--- src/rtl/scan_chain_ctrl.sv ---
// Sequencer for a two-phase (phi/phib) scan chain: optional capture pair, CHAIN_LEN
// shift bits that serialise tx_data out and collect rx_data back, then an optional load.
module scan_chain_ctrl #(
    parameter int unsigned CHAIN_LEN = 32,
    parameter int unsigned PW        = 2,
    parameter int unsigned GAP       = 1
) (
    input  logic                 clk,
    input  logic                 rst_n,
    input  logic                 start,
    input  logic                 capture_en,
    input  logic                 load_en,
    input  logic [CHAIN_LEN-1:0] tx_data,
    output logic                 busy,
    output logic                 done,
    output logic [CHAIN_LEN-1:0] rx_data,
    output logic                 phi,
    output logic                 phib,
    output logic                 scan_i0o1,
    output logic                 load,
    output logic                 scan_in,
    input  logic                 scan_out
);

    localparam int unsigned CW   = $clog2(CHAIN_LEN + 1);
    localparam int unsigned TMAX = (PW > GAP) ? PW : GAP;
    localparam int unsigned TW   = (TMAX > 1) ? $clog2(TMAX) : 1;

    typedef enum logic [3:0] {
        IDLE, CSETUP, CPHI, CGAP1, CPHIB, CGAP2,
        SETUP, PHI, GAP1, PHIB, GAP2,
        LGAP, LOAD, LTAIL, FIN
    } state_t;

    state_t               state_q, state_d;
    logic [TW-1:0]        timer_q, timer_d;
    logic [CW-1:0]        count_q, count_d;
    logic [CHAIN_LEN-1:0] tx_sr_q, tx_sr_d;
    logic [CHAIN_LEN-1:0] rx_sr_q, rx_sr_d;
    logic                 ld_q, ld_d;

    logic                 phi_q, phi_d;
    logic                 phib_q, phib_d;
    logic                 load_q, load_d;
    logic                 busy_q, busy_d;
    logic                 done_q, done_d;
    logic                 sel_q, sel_d;
    logic                 sin_q, sin_d;
    logic [CHAIN_LEN-1:0] rx_data_q, rx_data_d;

    logic pw_last;
    logic gap_last;

    assign pw_last  = (timer_q == TW'(PW - 1));
    assign gap_last = (timer_q == TW'(GAP - 1));

    always_comb begin
        state_d = state_q;
        timer_d = '0;
        count_d = count_q;
        tx_sr_d = tx_sr_q;
        rx_sr_d = rx_sr_q;
        ld_d    = ld_q;
        case (state_q)
            IDLE: begin
                if (start) begin
                    tx_sr_d = tx_data;
                    ld_d    = load_en;
                    count_d = '0;
                    state_d = capture_en ? CSETUP : SETUP;
                end
            end
            CSETUP: state_d = CPHI;
            CPHI:   if (pw_last)  state_d = CGAP1; else timer_d = timer_q + TW'(1);
            CGAP1:  if (gap_last) state_d = CPHIB; else timer_d = timer_q + TW'(1);
            CPHIB:  if (pw_last)  state_d = CGAP2; else timer_d = timer_q + TW'(1);
            CGAP2:  if (gap_last) state_d = SETUP; else timer_d = timer_q + TW'(1);
            SETUP: begin
                rx_sr_d = {rx_sr_q[CHAIN_LEN-2:0], scan_out};
                state_d = PHI;
            end
            PHI:    if (pw_last)  state_d = GAP1;  else timer_d = timer_q + TW'(1);
            GAP1:   if (gap_last) state_d = PHIB;  else timer_d = timer_q + TW'(1);
            PHIB:   if (pw_last)  state_d = GAP2;  else timer_d = timer_q + TW'(1);
            GAP2: begin
                if (gap_last) begin
                    tx_sr_d = tx_sr_q << 1;
                    count_d = count_q + CW'(1);
                    if (count_q == CW'(CHAIN_LEN - 1)) state_d = ld_q ? LGAP : FIN;
                    else                               state_d = SETUP;
                end else begin
                    timer_d = timer_q + TW'(1);
                end
            end
            LGAP:   if (gap_last) state_d = LOAD;  else timer_d = timer_q + TW'(1);
            LOAD:   if (pw_last)  state_d = LTAIL; else timer_d = timer_q + TW'(1);
            LTAIL:  if (gap_last) state_d = FIN;   else timer_d = timer_q + TW'(1);
            FIN:    state_d = IDLE;
            default: state_d = IDLE;
        endcase
    end

    // Outputs are decoded from the next state so every pin is a flop aligned with its state.
    always_comb begin
        phi_d     = (state_d == PHI)  || (state_d == CPHI);
        phib_d    = (state_d == PHIB) || (state_d == CPHIB);
        load_d    = (state_d == LOAD);
        busy_d    = (state_d != IDLE) && (state_d != FIN);
        done_d    = (state_d == FIN);
        sel_d     = sel_q;
        sin_d     = sin_q;
        rx_data_d = rx_data_q;
        if (state_d == CSETUP) sel_d = 1'b1;
        if (state_d == SETUP) begin
            sel_d = 1'b0;
            sin_d = tx_sr_d[CHAIN_LEN-1];
        end
        if (state_d == FIN) rx_data_d = rx_sr_q;
    end

    always_ff @(posedge clk) begin
        if (!rst_n) begin
            state_q   <= IDLE;
            timer_q   <= '0;
            count_q   <= '0;
            tx_sr_q   <= '0;
            rx_sr_q   <= '0;
            ld_q      <= 1'b0;
            phi_q     <= 1'b0;
            phib_q    <= 1'b0;
            load_q    <= 1'b0;
            busy_q    <= 1'b0;
            done_q    <= 1'b0;
            sel_q     <= 1'b0;
            sin_q     <= 1'b0;
            rx_data_q <= '0;
        end else begin
            state_q   <= state_d;
            timer_q   <= timer_d;
            count_q   <= count_d;
            tx_sr_q   <= tx_sr_d;
            rx_sr_q   <= rx_sr_d;
            ld_q      <= ld_d;
            phi_q     <= phi_d;
            phib_q    <= phib_d;
            load_q    <= load_d;
            busy_q    <= busy_d;
            done_q    <= done_d;
            sel_q     <= sel_d;
            sin_q     <= sin_d;
            rx_data_q <= rx_data_d;
        end
    end

    assign phi       = phi_q;
    assign phib      = phib_q;
    assign load      = load_q;
    assign busy      = busy_q;
    assign done      = done_q;
    assign scan_i0o1 = sel_q;
    assign scan_in   = sin_q;
    assign rx_data   = rx_data_q;

endmodule

--- config.mk ---
export PLATFORM = asap7
export DESIGN_NAME = scan_chain_ctrl
export DESIGN_NICKNAME = d
export VERILOG_FILES = /design/src/rtl/scan_chain_ctrl.sv
export SDC_FILE = /design/constraint.sdc
export NUM_CORES = 1
export LEC_CHECK = 0
export ABC_AREA = 1
export BUFFER_PORTS_ARGS = -buffer_cell BUFx2_ASAP7_75t_R
export CAP_MARGIN = 20
export CORE_MARGIN = 2
export CORE_UTILIZATION = 55
export CORNER = TC
export CTS_BUF_LIST = BUFx2_ASAP7_75t_R
export CTS_CLUSTER_SIZE = 24
export DETAILED_ROUTE_END_ITERATION = 16
export PLACE_DENSITY = 0.74
export SKIP_CTS_REPAIR_TIMING = 1
export SYNTH_ARGS = -nofsm -noshare
export SYNTH_HDL_FRONTEND = slang
export SYNTH_SLANG_ARGS = --single-unit
--- constraint.sdc ---
# times in ps, capacitances in fF
create_clock -name clk -period 380 [get_ports clk]
set_clock_uncertainty 5 [all_clocks]
set_input_delay 19 -clock clk [delete_from_list [all_inputs] [get_ports clk]]
set_output_delay 19 -clock clk [all_outputs]
set_load 5 [all_outputs]
# Word-level counts from Yosys, hierarchy flattened
# Index checks and enable logic that the tools add are counted.
[word_totals]
regBits = 115
in_bits = 38
output_inout_bits = 39
elab_cells = 79
[op_classes]
add_sub_neg = 2
n_eq_ne = 25
mux = 25
bitwise = 1
n_reduce_logical = 11
[op_table]
columns = ["op", "n"]
rows = [
  ["two-way mux 32 bit", 2],
  ["one-hot mux 32 bit (2 select lines)", 1],
  ["one-hot mux 4 bit (14 select lines)", 1],
  ["two-way mux 4 bit", 13],
  ["== test 4 bit, second input constant", 9],
  ["== test 4 x 3 -> 1 bit, second input constant", 7],
  ["== test 4 x 2 -> 1 bit, second input constant", 3],
  ["two-way mux 6 bit", 2],
  ["one-hot mux 6 bit (2 select lines)", 1],
  ["== test 4 x 1 -> 1 bit, second input constant", 2],
  ["adder 6 x 1 -> 6 bit, second input constant", 1],
  ["== test 6 x 5 -> 1 bit, second input constant", 1],
  ["two-way mux 3 bit", 2],
  ["OR reduction 6 bit", 1],
  ["OR reduction 5 bit", 1],
  ["zero test 4 bit", 1],
  ["inequality test 2 bit, second input constant", 2],
  ["inequality test 4 bit, second input constant", 1],
  ["nonzero test 4 bit", 1],
  ["AND reduction 3 bit", 1],
  ["logical OR 1 bit", 2],
  ["two-way mux 1 bit", 2],
  ["one-hot mux 1 bit (2 select lines)", 1],
  ["AND reduction 2 bit", 1],
  ["5 further kinds", 5],
]

# Depth between registers and ports, before layout
# Gate-level depths: netlist (run 1).
[logic_depth]
ltp_word = 6
depth_mapped = 12
mapped_depth_nobuf = 11

# Worst setup path after synthesis (run 1)
# Ideal clock, no wire load.
[synth_timing]
path_type = "register to register"
startpoint = "reg timer_q (netlist: pw_last)"
endpoint = "reg rx_data_q[16] (netlist: rx_data[16])"
setup_ps = 21.5
arrival_ps = 285.0
setup_slack_ps = 68.5
path_stages_with_launch = 12
period_less_slack_ps = 311.5
cell_sequence = "DFFHQNx1 INVx1 OA21x2 NOR2x1 NOR2x1 INVx1 NOR2x1 INVx1 NAND3x2 BUFx4f OAI21x1 AOI21x1"
[synth_between]
elab_chain_len = 3
[synth_rtl]
columns = ["item", "line_no", "text"]
rows = [
  ["from (decl)", "36", "logic [TW-1:0] timer_q, timer_d;"],
  ["from (signal assigned)", "139", "timer_q <= timer_d;"],
  ["two-way mux 4 bit (tied with other cells)", "97", "LTAIL: if (gap_last) state_d = FIN; else timer_d = timer_q + TW'(1);"],
  ["one-hot mux 4 bit (14 select lines) (*)", "64", "case (state_q)"],
  ["== test 4 bit (*)", "118", "if (state_d == FIN) rx_data_d = rx_sr_q;"],
  ["to (signal assigned)", "151", "rx_data_q <= rx_data_d;"],
  ["to (decl)", "49", "logic [CHAIN_LEN-1:0] rx_data_q, rx_data_d;"],
]
# Mark *: on every way between the ends. The rest lies on a longest branch, timed or not.
# A chain may end at the register's enable or synchronous reset.

# Final worst setup path (run 1)
[layout_timing]
startpoint = "reg state_q[2]"
endpoint = "reg rx_data_q[24] (netlist: rx_data[24])"
[layout_between]
elab_chain_len = 3
[layout_rtl]
columns = ["item", "line_no", "text"]
rows = [
  ["from (decl)", "35", "state_t state_q, state_d;"],
  ["from (signal assigned)", "138", "state_q <= state_d;"],
  ["== test 4 bit (tied with other cells)", "64", ""],
  ["one-hot mux 4 bit (14 select lines) (*)", "64", ""],
  ["== test 4 bit (*)", "118", ""],
]
# Marks and branches as above.

==> impl_metrics.py, run 1 <==
metrics = {
    "timing": {
        "fin_ws_ps": 13.23,
        "final_hold_viol_count": 0,
        "post-route-min-period_ps": 366.8,
        "fmax_mhz": 2727,
        "max-slew-margin-rel": 0.3647,
        "slew_violations": 0,
        "tns_ps": 0,
        "worst_pin_slew_ps": 203.3,
        "period_share": 0.9652,
        "setup_viol": 0,
    },
    "worst_setup_path": {
        "critical_path_required_ps": 439,
        "r2r_end": "rx_data[24]$_SDFFE_PN0P_",
        "reg2reg_slack_ps": 13,
        "reg2reg_depth": 12,
        "worstReg2RegStart": "state_q[2]$_SDFF_PN0_",
        "cp_max_fo": 14,
        "path_class": "reg -> reg",
        "arrival_ps": 426,
        "crit_path_end_kind": "register",
        "cp-start-kind": "register",
    },
    "worst_hold_path": {
        "min_to": "phib$_SDFF_PN0_",
        "hp-start": "rst_n",
        "min_path_cells": 3,
        "hold_class": "in -> reg",
    },
    "clocking": {
        "cts.htree.levels": 4,
        "cts_tree": "done",
        "clockBufferDepth": 2,
        "clk_pin_slew_ps": 31,
        "clockRootBuffer": "BUFx2",
        "clock-sinks": 115,
        "cts_buffers": 17,
        "insertion_delay_ps": 84,
    },
    "detailed_routing": {
        "wl_m2_um": 600,
        "drt-total-wl_um": 1639,
        "drc": 0,
        "vias": 6258,
        "drtIter0Drc": 218,
        "wl_m3_um": 817,
        "ant_nets": 0,
        "wl_m4_um": 162,
        "routedWlPerCell_um": 1.785,
        "dr.pass1.iters": 4,
        "vias_per_cell": 6.817,
    },
    "global_route": {
        "grt_pass1_wl_um": 2544,
        "first_global_vias": 5425,
        "grt_max_degree": 75,
        "grt_usage": 0.07173,
        "gr-total-overflow": 0,
    },
    "cells_and_area": {
        "drive_above_1_share": 0.3696,
        "finalInstanceArea_um2": 99.01,
        "stdcell_count": 918,
        "final_nets": 853,
        "diodes": 0,
        "fillers": 777,
        "syn_to_final_growth_pct": 15.40,
    },
    "synth": {
        "synth.distinct_cells": 30,
        "avgSynthCellArea_um2": 0.1269,
        "synth_warnings": 1,
        "syn_area_um2": 85.80,
        "seq_area_frac_synth": 0.3908,
        "synth_nets": 714,
        "ys_ff_latch": 115,
        "synth_largest_area_cell": "DFFHQNx1",
        "syn-instance-count": 676,
        "synth_area_leaders": "DFFHQNx1 39%, AO21x1 7.0%, NAND3x1 6.5%, INVx1 6.3%, AOI21x1 6.1%",
        "synth_top_area_share": 0.3908,
    },
    "floorplan": {
        "die_x_um": 16.49,
        "rows": 45,
        "ios": 77,
        "die-area_um2": 271.9,
        "fp.coreArea_um2": 150.9,
        "start_util": 0.5686,
        "die_h_um": 16.49,
    },
    "power_and_ir_drop": {
        "power-per-cell-area_mw_per_mm2": 8618,
        "p_int_uw": 552.9,
        "switching_share": 0.3520,
        "p_comb_frac": 0.297,
        "clkPwrFrac": 0.230,
        "power.leakage_uw": 0.09061,
        "switchingPower_uw": 300.4,
        "ir_drop_mv": 2.378,
        "seq_power_share": 0.473,
    },
    "place": {
        "place_ws_ps": 19.08,
        "place_congestion": 0.5383,
        "dp_hpwl_um": 1100,
        "port_buffers": 76,
        "place_inst": 809,
        "place_area_um2": 90.95,
    },
    "flow_run": {
        "cap_violations": 0,
    },
    "outcome": {
        "status": "completed",
    },
}
[kinds of logic (layout without fill, tap and decap cells)]
kind of cell	Yosys count	in the layout	synth area share
buffers and inverters	179	331	0.1244
xor gates and xnor gates	1	1	0.001869
DFF	115	115	0.3908
AOI/OAI and AO/OA	227	227	0.2851
and+or+nand+nor	154	154	0.1978
[flip-flops by register name (all words and copies together), names as in the netlist]
name	cells
rx_data	32
rx_sr_q	32
tx_sr_q	32
count_q	6
state_q	4
busy	1
done	1
ld_q	1
load	1
phi	1
phib	1
pw_last	1
scan_i0o1	1
scan_in	1
[synth_stat cells, drive strengths merged]
master	instances
AND2	43
AO22	1
OA21	3
NAND2	28
DFFHQN	115
OAI21	39
OR3	3
XOR2	1
AO21	69
AOI21	45
BUF	50
NAND3	36
OA211	37
NOR2	36
INV	129
AND3	7
AOI22	1
NOR3	1
AO32	32
[power groups by stage]
| stage | Sequential, uW | Clock [uW] | Combinational [uW] |
|---|---|---|---|
| 2_1_floorplan | 418 | 0 | 218 |
| 3_3_place_gp | 420 | 0 | 234 |
| 3_5_place_dp | 421 | 0 | 236 |
| 4_1_cts | 404 | 199 | 237 |
| 5_1_grt | 405 | 212 | 264 |
| 6_report | 404 | 196 | 253 |
[cell type report]
type / instances / area [um^2] / area share
Clock buffer: 19 / 1.385 / 0.01399
Multi-Input combinational cell: 382 / 41.60 / 0.4201
Tap cell: 90 / 2.624 / 0.02651
Sequential cell: 115 / 33.58 / 0.3391
Clock inverter: 13 / 0.8602 / 0.008688
Timing Repair Buffer: 170 / 13.21 / 0.1334
Inverter: 129 / 5.759 / 0.05817
[layout by cell type, fill, tap and decap left out, types with 35 or more instances in the layout]
cell,count
AND2x2,43
AO21x1,69
AOI21x1,45
BUFx2,169
DFFHQNx1,112
INVx1,123
NAND3x1,35
OA211x2,37
OAI21x1,39
[critical path: stages (launching register included)]
cell and delay [ps]:
DFFHQNx1 59, BUFx3 34, NOR2x1 24, INVx1 23
NOR2x1 14, INVx1 18, AOI21x1 13, INVx1 14
NAND2x1 23, NAND2x2 42, BUFx6f 39, OAI21x1 15
AOI21x1 14
[stage by stage]
step	total power, uW	hold slack (ps)	util
2_1_floorplan	635.1	33.40	-
3_3_place_gp	653.8	48.80	0.6027
3_5_place_dp	656.9	50.63	0.6027
4_1_cts	840.1	-41.54	0.6176
5_1_grt	881.1	1.060	0.6561
6_report	853.3	8.821	0.6561
[worst max-delay path by stage]
stage / startpoint / to / slack [ps] / cells past startpoint
detailed placement: state_q[1]$_SDFF_PN0_ / rx_data[26]$_SDFFE_PN0P_ / 19 / 10
floorplan: pw_last$_SDFF_PN0_ / rx_data[16]$_SDFFE_PN0P_ / 69 / 11
global placement: state_q[0]$_SDFF_PN0_ / rx_data[25]$_SDFFE_PN0P_ / 25 / 11
CTS: state_q[0]$_SDFF_PN0_ / rx_data[26]$_SDFFE_PN0P_ / 8 / 11
finish: state_q[2]$_SDFF_PN0_ / rx_data[24]$_SDFFE_PN0P_ / 13 / 12
global route: state_q[2]$_SDFF_PN0_ / rx_data[26]$_SDFFE_PN0P_ / -3 / 12
[routing by layer]
metal,share of wire,global-route usage
M6,0,0
M7,0,0
M3,0.50,0.1342
M5,0.035,0.02595
M2,0.37,0.1607
M4,0.099,0.03055
Note: power is estimated with default switching activity, not from simulation.
==> run 2: changes to the inputs <==
--- a/config.mk
+++ b/config.mk
@@ -15,6 +15,7 @@
 export CTS_CLUSTER_SIZE = 24
 export DETAILED_ROUTE_END_ITERATION = 16
 export PLACE_DENSITY = 0.74
+export REMOVE_ABC_BUFFERS = 1
 export SKIP_CTS_REPAIR_TIMING = 1
 export SYNTH_ARGS = -nofsm -noshare
 export SYNTH_HDL_FRONTEND = slang
==> impl_metrics.py, run 2 (synthesis gave the netlist of run 1 again) <==
metrics = {
    "cells_and_area": {
        "final_cell_mix": "173 x BUFx2, 123 x INVx1, 115 x DFFHQNx1",
        "final_nets": 854,
        "syn_to_final_growth_pct": 15.38,
        "drive_above_1_share": 0.3659,
        "layout_commonest_cell": "BUFx2",
        "fillers": 792,
        "diodes": 0,
        "utilization": 0.6560,
    },
    "place": {
        "place_congestion": 0.5749,
        "dp_hpwl_um": 1119,
        "place_ws_ps": 19.33,
        "port_buffers": 76,
    },
    "timing": {
        "worst_pin_slew_ps": 167.4,
        "period_share": 0.9577,
        "slew_violations": 0,
        "fin_ws_ps": 16.09,
        "fmax_mhz": 2748,
        "setup_viol": 0,
        "hold_slack_ps": 14.26,
        "post-route-min-period_ps": 363.9,
        "final_hold_viol_count": 0,
        "max-slew-margin-rel": 0.4768,
        "grt_setup_unrepaired": "no",
    },
    "worst_setup_path": {
        "path_class": "reg -> reg",
        "critical_path_buf_inv_count": 3,
        "path_cells": "INVx4, NOR2x2, BUFx3, NAND2x2, NAND2x1, NOR2x1, NAND2x1, NOR2x1, NAND3x2, BUFx10, OAI21x1, AOI21x1",
        "crit_path_end_kind": "register",
        "arrival_ps": 423,
        "crit_family": "simple AND/OR/NAND/NOR gates",
        "cp-start-kind": "register",
        "slowest_stage": "DFFHQNx1",
        "cpPeakStageDelay_ps": 88,
        "critical_path_required_ps": 439,
        "cp_max_fo": 33,
    },
    "detailed_routing": {
        "ant_nets": 0,
        "vias": 6143,
        "drc": 0,
        "drtIter0Drc": 288,
        "dr.pass1.iters": 4,
        "routedWlPerCell_um": 1.773,
        "drt-total-wl_um": 1628,
        "vias_per_cell": 6.692,
    },
    "global_route": {
        "grt_max_degree": 75,
        "grt_usage": 0.07031,
        "first_global_vias": 5392,
        "grt_pass1_wl_um": 2505,
        "gr-total-overflow": 0,
    },
    "power_and_ir_drop": {
        "ir_drop_mv": 2.714,
        "power.leakage_uw": 0.09016,
        "power-per-cell-area_mw_per_mm2": 8624,
    },
    "clocking": {
        "cts.htree.levels": 4,
        "clk_pin_slew_ps": 31,
        "clockBufferDepth": 2,
        "cts_tree": "done",
        "cts_buffers": 17,
        "insertion_delay_ps": 79,
        "clock-sinks": 115,
        "clockRootBuffer": "BUFx2",
    },
    "floorplan": {
        "ios": 77,
        "rows": 45,
        "start_util": 0.5686,
        "fp.coreArea_um2": 150.9,
        "die-area_um2": 271.9,
        "die_h_um": 16.49,
        "die_x_um": 16.49,
    },
    "outcome": {
        "status": "completed",
    },
    "worst_hold_path": {
        "hold_class": "in -> reg",
    },
    "flow_run": {
        "cap_violations": 0,
    },
}
## run 2: changes by cell type in the layout (fill, tap and decap cells not counted)
| cell | delta |
|---|---|
| INVx2 | -3 |
| BUFx3 | +1 |
| BUFx2 | +4 |
| INVx5 | -1 |
| DFFHQNx1 | +3 |
| DFFHQNx2 | -3 |
| INVx3 | -1 |
## run 2: metal layers
layer  vias to the layer above  wire length, um  track usage
M4                          47              170      0.03728
M7                           -                0            0
M6                           0                0            0
M2                        3239              607       0.1492
M1                        2514                -            -
M3                         343              809       0.1364
M5                           0               41      0.02082
## run 2: worst register-to-register path, stage by stage, from the launching register on
cell      delay (ps)
DFFHQNx1          88
INVx4             25
NOR2x2            18
BUFx3             33
NAND2x2           14
NAND2x1           13
NOR2x1            17
NAND2x1           16
NOR2x1            24
NAND3x2           19
BUFx10            37
OAI21x1           23
AOI21x1           20
## run 2: worst paths after layout
kind	startpoint	endpoint	slack (ps)	cells after the start
setup / recovery	state_q[0]$_SDFF_PN0_	scan_i0o1$_SDFFE_PP0P_	16	12
hold / removal	start	scan_i0o1$_SDFFE_PP0P_	14	5
setup reg to reg	state_q[0]$_SDFF_PN0_	scan_i0o1$_SDFFE_PP0P_	16	12
hold reg to reg	scan_i0o1$_SDFFE_PP0P_	scan_i0o1$_SDFFE_PP0P_	54	1
## run 2: area by class of cell
cell class,instances,area [um^2],share of cell area
sequential,115,33.53,0.3387
clock inverter,8,0.5103,0.005155
multi-input combinational,382,41.60,0.4202
clock buffer,23,1.677,0.01694
inverter,129,5.759,0.05817
timing repair buffer,171,13.30,0.1343
tap,90,2.624,0.02651
## run 2: metrics by stage
stage | TNS (ps) | cells | instance area, um^2 | power, uW
2_1_floorplan | -3739 | 626 | 80.88 | 606.8
4_1_cts | 0 | 844 | 93.60 | 840.8
3_5_place_dp | 0 | 813 | 91.42 | 660.6
6_report | 0 | 918 | 99.00 | 853.8
3_3_place_gp | 0 | 813 | 91.42 | 657.2
5_1_grt | 0 | 918 | 99.00 | 881.0
## run 2: power breakdown
part           leakage (uW)  internal (uW)  switching [uW]
logic                0.0627            101             154
registers            0.0254            394            9.78
clock network       0.00205           65.8             129
total                0.0902            561             293
==> run 3: changes to the inputs <==
--- a/config.mk
+++ b/config.mk
@@ -8,6 +8,7 @@
 export ABC_AREA = 1
 export BUFFER_PORTS_ARGS = -buffer_cell BUFx2_ASAP7_75t_R
 export CAP_MARGIN = 20
+export CORE_ASPECT_RATIO = 0.6
 export CORE_MARGIN = 2
 export CORE_UTILIZATION = 55
 export CORNER = TC
==> impl_metrics.py, run 3 (synthesis gave the netlist of run 1 again) <==
metrics = {
    "global_route": {
        "use_m3": 0.1309,
        "first_global_vias": 5373,
        "grt_usage": 0.07300,
        "gr-total-overflow": 0,
        "grt_pass1_wl_um": 2649,
        "grtUsagem4": 0.02219,
        "grtUsagem2": 0.1787,
        "grt.busiest_layer": "M2",
        "grt_max_degree": 40,
    },
    "power_and_ir_drop": {
        "ir_drop_mv": 3.258,
        "power-per-cell-area_mw_per_mm2": 8793,
        "p_int_uw": 558.4,
        "switchingPower_uw": 313.4,
        "p_comb_frac": 0.297,
        "clkPwrFrac": 0.240,
        "power_uw": 871.9,
        "power.leakage_uw": 0.09126,
        "switching_share": 0.3595,
        "seq_power_share": 0.462,
    },
    "cells_and_area": {
        "syn_to_final_growth_pct": 15.57,
        "stdcell_count": 906,
        "final_nets": 862,
        "layout_commonest_cell": "BUFx2",
        "final_cell_mix": "175 x BUFx2, 123 x INVx1, 114 x DFFHQNx1",
        "drive_above_1_share": 0.3732,
        "diodes": 0,
    },
    "timing": {
        "post-route-min-period_ps": 354.8,
        "worst_pin_slew_ps": 92.63,
        "slew_violations": 0,
        "max-slew-margin-rel": 0.7105,
        "grt_setup_unrepaired": "no",
        "period_share": 0.9336,
        "setup_viol": 0,
        "final_hold_viol_count": 0,
        "fmax_mhz": 2819,
    },
    "worst_setup_path": {
        "cp-start-kind": "register",
        "cp_max_fo": 13,
        "path_class": "reg -> reg",
        "crit_path_end_kind": "register",
        "arrival_ps": 414,
        "critical_path_required_ps": 439,
    },
    "floorplan": {
        "ios": 77,
        "fp.coreArea_um2": 151.6,
        "die_x_um": 20.12,
        "die_h_um": 13.67,
        "rows": 35,
        "start_util": 0.5661,
        "die-area_um2": 275.2,
    },
    "detailed_routing": {
        "vias_per_cell": 6.927,
        "dr.pass1.iters": 4,
        "ant_nets": 0,
        "vias": 6276,
        "drc": 0,
        "routedWlPerCell_um": 1.883,
        "drt-total-wl_um": 1706,
        "drtIter0Drc": 179,
    },
    "worst_hold_path": {
        "hold_class": "in -> reg",
    },
    "clocking": {
        "clockRootBuffer": "BUFx2",
        "clockBufferDepth": 2,
        "cts_tree": "done",
        "cts_buffers": 17,
        "clock-sinks": 115,
        "cts.htree.levels": 4,
        "insertion_delay_ps": 82,
        "clk_pin_slew_ps": 32,
    },
    "place": {
        "port_buffers": 76,
        "place_congestion": 0.5683,
        "place_inst": 794,
        "dp_hpwl_um": 1197,
    },
    "outcome": {
        "status": "completed",
    },
    "flow_run": {
        "cap_violations": 0,
    },
}
-- run 3: cell type report --
class | instances | area (um^2)
flip-flops and latches | 115 | 33.55
well taps | 70 | 2.041
multi-input cells | 382 | 41.60
inverters | 129 | 5.759
clock inverters | 13 | 1.064
repair buffers | 179 | 13.84
fillers | 760 | 52.40
clock buffers | 18 | 1.312
-- run 3: per-stage QoR --
stage / cell area, um^2 / util / setup slack [ps] / setup TNS (ps) / hold WS (ps)
3_3_place_gp: 90.86 / 0.5995 / 37.27 / 0 / 49.00
3_5_place_dp: 90.86 / 0.5995 / 27.08 / 0 / 49.86
6_report: 99.16 / 0.6543 / 25.24 / 0 / 6.118
4_1_cts: 93.24 / 0.6152 / 21.05 / 0 / -41.55
2_1_floorplan: 80.88 / - / -94.64 / -3739 / 15.75
5_1_grt: 99.16 / 0.6543 / 7.080 / 0 / 0.6841
-- run 3: power by group through the flow --
stage                     Combinational [uW]  Clock (uW)  Sequential, uW
after CTS                                243         211             403
after detailed placement                 242           0             419
after global routing                     271         224             404
after global placement                   240           0             419
after floorplan                          183           0             424
final                                    259         210             403
-- run 3: path summary, 6_finish.rpt --
path / from / slack [ps] / to / cells past startpoint
worst min-delay path: rst_n / 6 / count_q[3]$_SDFFE_PN0P_ / 3
worst max-delay path: state_q[1]$_SDFF_PN0_ / 25 / rx_data[8]$_SDFFE_PN0P_ / 11
worst max register to register: state_q[1]$_SDFF_PN0_ / 25 / rx_data[8]$_SDFFE_PN0P_ / 11
worst min register to register: rx_data[4]$_SDFFE_PN0P_ / 57 / rx_data[4]$_SDFFE_PN0P_ / 3
-- run 3: layer usage --
layer | vias up | part of all wire | routed length [um]
M1 | 2530 | - | -
M2 | 3274 | 0.40 | 678
M3 | 397 | 0.46 | 781
M4 | 75 | 0.094 | 160
M5 | 0 | 0.050 | 85
M6 | 0 | 0 | 0
M7 | - | 0 | 0
-- run 3: critical path, stage by stage, from the launching register on --
cell      delay (ps)
DFFHQNx1          84
BUFx3             40
INVx2             17
NOR2x1            19
NAND2x1           17
OAI21x1           15
AOI21x1           18
NAND2x1           24
NAND2x2           21
BUFx3             40
OAI21x1           17
AOI21x1           14
